<file path="src/rtl/pipe_ctrl_if.sv">
// Handshake and status bundle between the pipeline controller and its surroundings.
// The slave side is the controller; the master side is whoever drives instructions.
interface pipe_ctrl_if;
  logic        I_run;
  logic        I_resume;
  logic        I_halt;
  logic        I_mem_op;
  logic        I_mem_ready;
  logic        O_en_fetch;
  logic        O_en_dec;
  logic        O_en_rreg;
  logic        O_en_alu;
  logic        O_en_mem;
  logic        O_en_wb;
  logic        O_mem_req;
  logic [2:0]  O_state;
  logic        O_busy;
  logic        O_err;
  logic [15:0] O_retired;

  modport slave (
    input  I_run, I_resume, I_halt, I_mem_op, I_mem_ready,
    output O_en_fetch, O_en_dec, O_en_rreg, O_en_alu, O_en_mem, O_en_wb,
    output O_mem_req, O_state, O_busy, O_err, O_retired
  );

  modport master (
    output I_run, I_resume, I_halt, I_mem_op, I_mem_ready,
    input  O_en_fetch, O_en_dec, O_en_rreg, O_en_alu, O_en_mem, O_en_wb,
    input  O_mem_req, O_state, O_busy, O_err, O_retired
  );
endinterface

</file>
<file path="src/rtl/pipe_ctrl.sv">
// Multi-cycle instruction sequencer: walks FETCH..WB, waits on memory with a timeout,
// and parks in HALT on a halt opcode or a memory timeout. All outputs are registered.
module pipe_ctrl #(
  parameter int unsigned MEM_TIMEOUT = 15
) (
  input  logic       I_clk,
  input  logic       I_rst_n,
  pipe_ctrl_if.slave bus
);

  typedef enum logic [2:0] {
    StIdle   = 3'd0,
    StFetch  = 3'd1,
    StDecode = 3'd2,
    StRegrd  = 3'd3,
    StAlu    = 3'd4,
    StMem    = 3'd5,
    StWb     = 3'd6,
    StHalt   = 3'd7
  } state_e;

  localparam logic [7:0] TimeoutCnt = 8'(MEM_TIMEOUT);

  state_e      state_q, state_d;
  logic [7:0]  wait_q, wait_d;
  logic        err_q, err_d;
  logic [15:0] retired_q, retired_d;
  logic [5:0]  en_q, en_d;
  logic        mem_req_q, mem_req_d;
  logic        busy_q, busy_d;

  always_comb begin
    state_d   = state_q;
    wait_d    = '0;
    err_d     = err_q;
    retired_d = retired_q;
    unique case (state_q)
      StIdle:   if (bus.I_run) state_d = StFetch;
      StFetch, StMem: begin
        // A handshake on the timeout cycle still wins over the timeout.
        if (bus.I_mem_ready) begin
          state_d = (state_q == StFetch) ? StDecode : StWb;
        end else if (wait_q == TimeoutCnt) begin
          state_d = StHalt;
          err_d   = 1'b1;
        end else begin
          wait_d = wait_q + 8'd1;
        end
      end
      StDecode: state_d = StRegrd;
      StRegrd:  state_d = bus.I_halt ? StHalt : StAlu;
      StAlu:    state_d = bus.I_mem_op ? StMem : StWb;
      StWb: begin
        state_d   = bus.I_run ? StFetch : StIdle;
        retired_d = retired_q + 16'd1;
      end
      StHalt: begin
        if (bus.I_resume) begin
          state_d = StIdle;
          err_d   = 1'b0;
        end
      end
      default:  state_d = StIdle;
    endcase
  end

  // Outputs are decoded from the next state so they line up with state_q.
  always_comb begin
    en_d = '0;
    unique case (state_d)
      StFetch:  en_d[0] = 1'b1;
      StDecode: en_d[1] = 1'b1;
      StRegrd:  en_d[2] = 1'b1;
      StAlu:    en_d[3] = 1'b1;
      StMem:    en_d[4] = 1'b1;
      StWb:     en_d[5] = 1'b1;
      default:  en_d    = '0;
    endcase
    mem_req_d = (state_d == StFetch) || (state_d == StMem);
    busy_d    = (state_d != StIdle) && (state_d != StHalt);
  end

  always_ff @(posedge I_clk or negedge I_rst_n) begin
    if (!I_rst_n) begin
      state_q   <= StIdle;
      wait_q    <= '0;
      err_q     <= 1'b0;
      retired_q <= '0;
      en_q      <= '0;
      mem_req_q <= 1'b0;
      busy_q    <= 1'b0;
    end else begin
      state_q   <= state_d;
      wait_q    <= wait_d;
      err_q     <= err_d;
      retired_q <= retired_d;
      en_q      <= en_d;
      mem_req_q <= mem_req_d;
      busy_q    <= busy_d;
    end
  end

  assign bus.O_state    = state_q;
  assign bus.O_en_fetch = en_q[0];
  assign bus.O_en_dec   = en_q[1];
  assign bus.O_en_rreg  = en_q[2];
  assign bus.O_en_alu   = en_q[3];
  assign bus.O_en_mem   = en_q[4];
  assign bus.O_en_wb    = en_q[5];
  assign bus.O_mem_req  = mem_req_q;
  assign bus.O_busy     = busy_q;
  assign bus.O_err      = err_q;
  assign bus.O_retired  = retired_q;

endmodule

</file>
<file path="src/flat_wrapper.sv">
// flat-port wrapper written by rule: the top's interface ports become plain ports
module pipe_ctrl_flat 
#(
  parameter int unsigned MEM_TIMEOUT = 15
)
  (I_clk, I_rst_n, bus_I_run, bus_I_resume, bus_I_halt, bus_I_mem_op, bus_I_mem_ready, bus_O_en_fetch, bus_O_en_dec, bus_O_en_rreg, bus_O_en_alu, bus_O_en_mem, bus_O_en_wb, bus_O_mem_req, bus_O_state, bus_O_busy, bus_O_err, bus_O_retired);
  pipe_ctrl_if bus_i ();
  input  logic I_clk;
  input  logic I_rst_n;
  input wire logic [$bits(bus_i.I_run)-1:0] bus_I_run;
  input wire logic [$bits(bus_i.I_resume)-1:0] bus_I_resume;
  input wire logic [$bits(bus_i.I_halt)-1:0] bus_I_halt;
  input wire logic [$bits(bus_i.I_mem_op)-1:0] bus_I_mem_op;
  input wire logic [$bits(bus_i.I_mem_ready)-1:0] bus_I_mem_ready;
  output wire logic [$bits(bus_i.O_en_fetch)-1:0] bus_O_en_fetch;
  output wire logic [$bits(bus_i.O_en_dec)-1:0] bus_O_en_dec;
  output wire logic [$bits(bus_i.O_en_rreg)-1:0] bus_O_en_rreg;
  output wire logic [$bits(bus_i.O_en_alu)-1:0] bus_O_en_alu;
  output wire logic [$bits(bus_i.O_en_mem)-1:0] bus_O_en_mem;
  output wire logic [$bits(bus_i.O_en_wb)-1:0] bus_O_en_wb;
  output wire logic [$bits(bus_i.O_mem_req)-1:0] bus_O_mem_req;
  output wire logic [$bits(bus_i.O_state)-1:0] bus_O_state;
  output wire logic [$bits(bus_i.O_busy)-1:0] bus_O_busy;
  output wire logic [$bits(bus_i.O_err)-1:0] bus_O_err;
  output wire logic [$bits(bus_i.O_retired)-1:0] bus_O_retired;
  assign bus_i.I_run = bus_I_run;
  assign bus_i.I_resume = bus_I_resume;
  assign bus_i.I_halt = bus_I_halt;
  assign bus_i.I_mem_op = bus_I_mem_op;
  assign bus_i.I_mem_ready = bus_I_mem_ready;
  assign bus_O_en_fetch = bus_i.O_en_fetch;
  assign bus_O_en_dec = bus_i.O_en_dec;
  assign bus_O_en_rreg = bus_i.O_en_rreg;
  assign bus_O_en_alu = bus_i.O_en_alu;
  assign bus_O_en_mem = bus_i.O_en_mem;
  assign bus_O_en_wb = bus_i.O_en_wb;
  assign bus_O_mem_req = bus_i.O_mem_req;
  assign bus_O_state = bus_i.O_state;
  assign bus_O_busy = bus_i.O_busy;
  assign bus_O_err = bus_i.O_err;
  assign bus_O_retired = bus_i.O_retired;
  pipe_ctrl #(.MEM_TIMEOUT(MEM_TIMEOUT)) u_core (.I_clk(I_clk), .I_rst_n(I_rst_n), .bus(bus_i));
endmodule
</file>
<file path="config.mk">
export PLATFORM = asap7
export DESIGN_NAME = pipe_ctrl_flat
export DESIGN_NICKNAME = d
export VERILOG_FILES = /design/src/rtl/pipe_ctrl_if.sv /design/src/rtl/pipe_ctrl.sv /design/src/flat_wrapper.sv
export SDC_FILE = /design/constraint.sdc
export NUM_CORES = 1
export LEC_CHECK = 0
export ABC_AREA = 1
export BUFFER_PORTS_ARGS = -buffer_cell BUFx2_ASAP7_75t_R
export CAP_MARGIN = 25
export CORE_MARGIN = 1
export CORE_UTILIZATION = 57
export CORNER = WC
export DETAILED_ROUTE_END_ITERATION = 7
export PLACE_DENSITY = 0.81
export SYNTH_ARGS = -nofsm -noshare
export SYNTH_HDL_FRONTEND = slang
export SYNTH_SLANG_ARGS = --single-unit
</file>
<file path="constraint.sdc">
# times in ps, capacitances in fF
create_clock -name I_clk -period 430 [get_ports I_clk]
set_clock_uncertainty 5 [all_clocks]
set_input_delay 0 -clock I_clk [delete_from_list [all_inputs] [get_ports I_clk]]
set_output_delay 0 -clock I_clk [all_outputs]
set_load 10 [all_outputs]
</file>
Word level (Yosys, flattened, before mapping)
Index checks and enable logic that the tools add are counted.
- $add $sub $neg: 2
- equality and inequality tests: 18
- muxes and demuxes: 22
- reduce and logical (&&, ||, !) cells: 7
- operator list (kind ; number):
    $mux W8 ; 3
    $eq A3 B3 Y1 const B ; 7
    $pmux W3 S7 ; 1
    $add A16 B1 Y16 const B ; 1
    $mux W3 ; 5
    $eq A3 B2 Y1 const B ; 4
    $mux W1 ; 10
    $add A8 B1 Y8 const B ; 1
    $eq A8 B4 Y1 const B ; 1
    $eq A3 B1 Y1 const B ; 2
    $mux W2 ; 2
    $ne A2 B2 Y1 const B ; 2
    $reduce_and A4 Y1 ; 1
    $logic_not A3 Y1 ; 1
    $ne A3 B3 Y1 const B ; 1
    $reduce_bool A3 Y1 ; 1
    $ne A2 B1 Y1 const B ; 1
    $pmux W1 S2 ; 1
    $reduce_bool A2 Y1 ; 1
    $reduce_or A2 Y1 ; 1
    $logic_and A1 B1 Y1 ; 1
    $logic_or A1 B1 Y1 ; 1
- register bits: 36
- input bits: 7
- output and inout bits: 28
- word-level logic and storage cells: 56

Longest topological paths before layout
Gate-level depths: netlist of run 1.
- word-level depth: 6
- mapped depth: 9
- depth with buffers taken out: 9

Least setup slack after synthesis of run 1
OpenSTA, ideal clock, no wires.
- path type: register to register
- from: register u_core.retired_q[0], in the netlist u_core.bus.O_retired[0]
- to: register u_core.retired_q[12], in the netlist u_core.bus.O_retired[12]
- setup time: 35.8 ps
- data arrival time: 370.8 ps
- required time: 389.2 ps
- setup slack: 18.4 ps
- stages on the path, launching flop included: 5
- buffers on the path: 0
- clock period less this slack: 411.6 ps
- cells stage by stage: DFFASRHQNx1 > INVx1 > AND3x1 > AND4x1 > OA21x2
- longest elaborated chain between the ends: 1
- RTL lines (item ; RTL line ; text):
    from (decl) ; pipe_ctrl.sv:27 ; logic [15:0] retired_q, retired_d;
    from (signal assigned) ; pipe_ctrl.sv:96 ; retired_q <= retired_d;
    $add A16 B1 Y16 ; pipe_ctrl.sv:55 ; retired_d = retired_q + 16'd1;
No other way between the ends.
A chain may end at the register's enable or synchronous reset.

Worst setup path after layout of run 1
- from: register u_core.state_q[0], in the netlist u_core.bus.O_state[0]
- to: register u_core.en_q[4]
- elaborated cells between the ends (all ways): 17
- classes of those cells: 8 x eq/ne; 7 x mux; 2 x reduce/logical
- RTL lines (item ; RTL line ; text):
    from (decl) ; pipe_ctrl.sv:24 ; state_e state_q, state_d;
    from (signal assigned) ; pipe_ctrl.sv:85 ; state_q <= StIdle;
    from (signal assigned) ; pipe_ctrl.sv:93 ; state_q <= state_d;
    $eq A3 B3 Y1 / $eq A3 B1 Y1 (equally long branches) ; pipe_ctrl.sv:37 ; unique case (state_q)
    $reduce_or A2 Y1 ; pipe_ctrl.sv:37 ;
    $pmux W3 S7 * ; pipe_ctrl.sv:37 ;
    net u_core.state_d[1] ; pipe_ctrl.sv:24 ;
    $eq A3 B3 Y1 * ; pipe_ctrl.sv:70 ; unique case (state_d)
    $mux W1 * ; pipe_ctrl.sv:70 ;
    net u_core.en_d[4] ; pipe_ctrl.sv:28 ; logic [5:0] en_q, en_d;
    to (signal assigned) ; pipe_ctrl.sv:97 ; en_q <= en_d;
    to (decl) ; pipe_ctrl.sv:28 ;
The timed path passes the listed nets; every way through them passes the cells marked *.

==> results of run 1 <==
-- worst max-delay path by stage --
stage                                to  slack [ps]  cells after the start
6_report                 u_core.en_q[4]          16                      8
2_1_floorplan  u_core.bus.O_retired[12]          18                      4
3_3_place_gp             u_core.en_q[4]          28                      7
3_5_place_dp             u_core.en_q[4]          28                      7
5_1_grt                  u_core.en_q[4]           2                      8
4_1_cts               u_core.bus.O_busy         0.4                      9
-- stage by stage --
stage	hold slack (ps)	power (mW)	instance area (um2)	worst slack [ps]	std cells
floorplan	-33.2	0.252	31.2	18.4	233
global placement	52.7	0.277	35.2	27.9	322
detailed placement	53.2	0.278	35.2	28.3	322
CTS	3.09	0.324	36.7	0.390	341
global route	4.61	0.337	36.9	2.23	344
finish	-1.02	0.326	36.9	15.7	344
-- report_power, final --
| group | internal [mW] | switching, mW |
|---|---|---|
| clock network | 0.0189 | 0.0242 |
| registers | 0.0786 | 0.0153 |
| logic | 0.0576 | 0.131 |
| total | 0.155 | 0.171 |
-- cells by family (layout without fill, tap and decap cells) --
kind of cell	Yosys count	after routing	synth area share (%)
buf+inv	43	102	7.87
compound gates	20	20	7.58
simple gates	85	85	31.3
flops	36	36	46.0
xor+xnor	13	13	7.03
other cells	1	36	0.148
-- repair_timing --
| action | 4_1_cts | 5_1_grt |
|---|---|---|
| setup buffers | 0 | 3 |
| endpoints found under the hold margin | 45 | 0 |
| hold buffers | 11 | 0 |
| endpoints found under the setup margin | 0 | 5 |
-- layer usage --
| metal | routed length (um) | part of all wire (%) | global-route usage (%) |
|---|---|---|---|
| M2 | 163 | 36 | 14.3 |
| M3 | 235 | 52 | 14.6 |
| M4 | 35 | 7.8 | 2.66 |
| M6 | 0 | 0 | 0 |
| M5 | 17 | 3.8 | 2.88 |
| M7 | 0 | 0 | 0 |
-- cells in the final DEF (no fill, tap or decap), types with 2 or more instances in the layout --
cell type	n
AND2x2	5
AND2x4	2
NOR2x2	4
AND3x1	6
AO21x1	2
INVx2	2
OAI21x1	8
INVx4	2
XOR2x2	12
NOR2x1	23
OA21x2	2
DFFASRHQNx1	36
TIEHIx1	36
NAND2x2	4
NOR3x1	8
BUFx2	61
INVx1	34
AOI21x1	8
OR3x1	2
NAND2x1	19
NAND3x1	9
-- area by class of cell --
cell class / instances / share of cell area [%]
Tie cell: 36 / 4.26
Inverter: 40 / 5.33
Sequential cell: 36 / 36.9
Timing Repair Buffer: 54 / 10.7
Clock buffer: 8 / 1.85
Tap cell: 52 / 4.10
Multi-Input combinational cell: 118 / 36.9
-- tightest hold or removal path, cell delays in order --
cell and delay (ps):
BUFx2 19, BUFx2 23, BUFx2 100
-- flip-flops by register name, indices dropped and copies added (netlist names) --
register and cells:
u_core.bus.O_retired 16, u_core.wait_q 8, u_core.bus.O_mem_req 1, u_core.bus.O_state 3, u_core.bus.O_err 1, u_core.en_q 6
u_core.bus.O_busy 1
==> impl_metrics.yaml, run 1 <==
status:
  status: "complete, but fails checks"
  violations: "hold timing"
global_routing:
  grt_pass1_wl_um: 778
  grt_use_total_pct: 7.05
  grt_max_degree: 37
  overflow: 0
  grt_pass1_vias: 1861
clocking:
  cts-buffers-inserted: 5
  path_clk_slew_ps: 49
  clock_sinks: 36
  cts-root-buf: "BUFx2"
  cts_max_level: 2
  clock_path_buffers: 2
  clock_latency_ps: 76
  cts_tree: "done"
  cts.repair.resized: 0
drt:
  postRouteAntennaNets: 0
  wl_per_cell_um: 1.31
  avgViaCountPerCell: 5.42
  drcViolationCount: 0
  dr.pass1.iters: 3
  drtIter0Drc: 44
  totalWireLength_um: 451
  num_vias: 1865
sta:
  tns_ps: 0
  rsz0062_at_grt: "false"
  slew_headroom_pct: 24.8
  finalSetupViolCount: 0
  fin_crit_sh_pct: 96.4
  whs_ps: -1.02
  period_needed_ps: 414
  worst_pin_slew_ps: 241
  drv_slew: 0
  hold_viol: 1
  max_freq_mhz: 2410
synth:
  yosys.area.top_type: "DFFASRHQNx1"
  seq_area_frac_synth_pct: 46.0
  synth-seq-cells: 36
  synthesis.area_um2: 29.6
  yosys_warnings: 1
  yosys_most_used_dff: "DFFASRHQNx1"
  synth_area_leaders: "DFFASRHQNx1, NOR2x1, XOR2x2"
  synth-async-reset-ratio_pct: 100
  synth_top_area_share_pct: 46.0
  synth_most_common_cell: "DFFASRHQNx1"
  ys_types: 28
  synthCells: 198
  synth_area_per_cell_um2: 0.150
  synth_commonest_cells: "DFFASRHQNx1, INVx1, NOR2x1"
die:
  die_h_um: 9.21
  fp.dieArea_um2: 84.8
  coreArea_um2: 50.4
  fp-row-count: 26
  num_io_pins: 35
  die_x_um: 9.21
  initial_core_util_pct: 58.8
place:
  routabilityCongestion: 0.514
  port_buffers: 34
  dp_hpwl_um: 351
worst_setup_path:
  cp_top_family: "flip-flops"
  critPathSlowestCell: "DFFASRHQNx1"
  reg2reg_slack_ps: 16
  reg2reg_to: "u_core.en_q[4]"
  crit_buf_inv: 2
  crit_path_start_kind: "register"
  cp-startpoint: "u_core.bus.O_state[0]"
  cp-end-kind: "register"
  arrival_ps: 458
  path_cells: "BUFx2 -> OAI21x1 -> NAND2x2 -> NOR2x2 -> BUFx2 -> NAND2x2 -> NOR2x2 -> AND2x4"
  worstSetupPathType: "reg2reg"
  timing.rr.start: "u_core.bus.O_state[0]"
  reg2reg_depth: 8
  slowest_delay_ps: 140
  critPathMaxFanout: 6
  cp_data_required_time_ps: 473
layout:
  layout.nets: 298
  fillCellCount: 286
  fin_util_pct: 73.3
  seqCellArea_um2: 13.6
  multiInputGateArea_um2: 13.6
  area_delta_synth_final_pct: 24.6
  drive_above_1_share_pct: 33.9
  num_antenna_cells: 0
power_and_ir_drop:
  p_leak_nw: 355
  p_per_area_nw_per_um2: 8830
  vdd_drop_max_v: 0.00248
hold_path:
  holdCritPathClass: "in2async"
flow_run:
  cap_violations: 0
No activity file was read; power rests on OpenSTA's default activity.
==> run 2: changes to the inputs <==
--- a/config.mk
+++ b/config.mk
@@ -12,7 +12,7 @@
 export CORE_UTILIZATION = 57
 export CORNER = WC
 export DETAILED_ROUTE_END_ITERATION = 7
-export PLACE_DENSITY = 0.81
+export PLACE_DENSITY = 0.87
 export SYNTH_ARGS = -nofsm -noshare
 export SYNTH_HDL_FRONTEND = slang
 export SYNTH_SLANG_ARGS = --single-unit
==> impl_metrics.yaml, run 2 (synthesis results as in run 1) <==
drt:
  drtIter0Drc: 25
  avgViaCountPerCell: 5.39
  dr.pass1.iters: 4
  totalWireLength_um: 451
  num_vias: 1845
  wl_per_cell_um: 1.32
  drcViolationCount: 0
  postRouteAntennaNets: 0
die:
  num_io_pins: 35
  die_x_um: 9.21
  fp-row-count: 26
  die_h_um: 9.21
  fp.dieArea_um2: 84.8
  initial_core_util_pct: 58.8
  coreArea_um2: 50.4
clocking:
  clock_sinks: 36
  cts-root-buf: "BUFx2"
  cts_max_level: 2
  clock_path_buffers: 2
  path_clk_slew_ps: 54
  cts-buffers-inserted: 5
  clock_latency_ps: 78
  cts_tree: "done"
  cts.repair.resized: 0
worst_setup_path:
  path_cells: "NOR2x2 -> NAND3x1 -> NAND2x2 -> NOR2x2 -> BUFx2 -> NAND2x2 -> NOR2x2 -> AND2x4"
  arrival_ps: 462
  cp_common_cell: "NOR2x2"
  cp-end-kind: "register"
  worstSetupPathType: "reg2reg"
  slowest_delay_ps: 137
  cp_top_family: "simple AND/OR/NAND/NOR gates"
  crit_path_start_kind: "register"
  cp_data_required_time_ps: 482
  critPathMaxFanout: 5
  crit_buf_inv: 1
  critPathSlowestCell: "DFFASRHQNx1"
place:
  routabilityCongestion: 0.528
  port_buffers: 34
  dp_hpwl_um: 353
sta:
  tns_ps: 0
  period_needed_ps: 411
  worst_pin_slew_ps: 247
  finalSetupViolCount: 0
  whs_ps: -1.80
  rsz0062_at_grt: "false"
  max_freq_mhz: 2440
  hold_viol: 1
  fin_crit_sh_pct: 95.5
  drv_slew: 0
  slew_headroom_pct: 22.8
global_routing:
  grt_max_degree: 37
  overflow: 0
  grt_pass1_wl_um: 781
  grt_pass1_vias: 1794
  grt_use_total_pct: 7.16
status:
  violations: "hold timing"
  status: "complete, but fails checks"
layout:
  mostFrequentLayoutCells: "BUFx2, DFFASRHQNx1, TIEHIx1"
  largest_register_ffs: 16
  area_delta_synth_final_pct: 24.5
  fillCellCount: 282
  layout.nets: 296
  num_antenna_cells: 0
  drive_above_1_share_pct: 33.4
  layout_commonest_cell: "BUFx2"
power_and_ir_drop:
  vdd_drop_max_v: 0.00256
  p_per_area_nw_per_um2: 8890
  p_leak_nw: 356
hold_path:
  holdCritPathClass: "in2async"
flow_run:
  cap_violations: 0
## run 2: power breakdown
part / internal [mW] / total [mW] / switching, mW
combinational: 0.0582 / 0.192 / 0.134
clock: 0.0174 / 0.0443 / 0.0268
sequential: 0.0786 / 0.0917 / 0.0130
total: 0.154 / 0.328 / 0.173
## run 2: layout make-up
| type | count | area [um2] | area share (%) |
|---|---|---|---|
| Sequential cell | 36 | 13.6 | 37.0 |
| Multi-Input combinational cell | 118 | 13.6 | 36.9 |
| Timing Repair Buffer | 52 | 3.86 | 10.5 |
| Inverter | 40 | 1.97 | 5.33 |
| Tie cell | 36 | 1.57 | 4.27 |
| Tap cell | 52 | 1.52 | 4.11 |
| Clock buffer | 6 | 0.539 | 1.46 |
| Clock inverter | 2 | 0.175 | 0.474 |
## run 2: path summary, 6_finish.rpt
kind	startpoint	endpoint	slack, ps	cells after the start
worst max register to register	u_core.bus.O_state[2]	u_core.en_q[0]	19	8
min in group I_clk	bus_I_mem_ready	u_core.wait_q[7]	7	5
worst min register to register	u_core.bus.O_err	u_core.bus.O_err	81	1
worst max-delay path	u_core.bus.O_state[2]	u_core.en_q[0]	19	8
worst min-delay path	I_rst_n	u_core.bus.O_retired[5]	-2	3
max in group asynchronous	I_rst_n	u_core.en_q[2]	358	3
## run 2: routing by layer
layer	vias to the layer above	wire length, um	share of wire (%)	global-route usage [%]
M1	744	-	-	-
M3	93	235	52	15.0
M2	988	160	35	14.7
M7	-	0	0	0
M4	20	36	8.0	2.52
M6	0	0	0	0
M5	0	18	4.0	2.63
## run 2: repair_timing
action / in CTS / in global routing
endpoints found under the hold margin: 45 / 0
endpoints found under the setup margin: 0 / 6
hold buffers: 11 / 0
setup buffers: 0 / 3
## run 2: tightest hold or removal path: cells and delay by family
kind,cells,cell delay (ps)
buffers and inverters,3,143
## run 2: stage by stage
step,util [%],setup slack (ps),power (mW),cells,area (um2)
2_1_floorplan,-,18.4,0.252,233,31.2
3_3_place_gp,69.6,27.0,0.275,320,35.1
3_5_place_dp,69.6,17.3,0.277,320,35.1
4_1_cts,72.6,5.53,0.325,339,36.6
5_1_grt,73.2,6.30,0.340,342,36.9
6_report,73.2,19.4,0.328,342,36.9
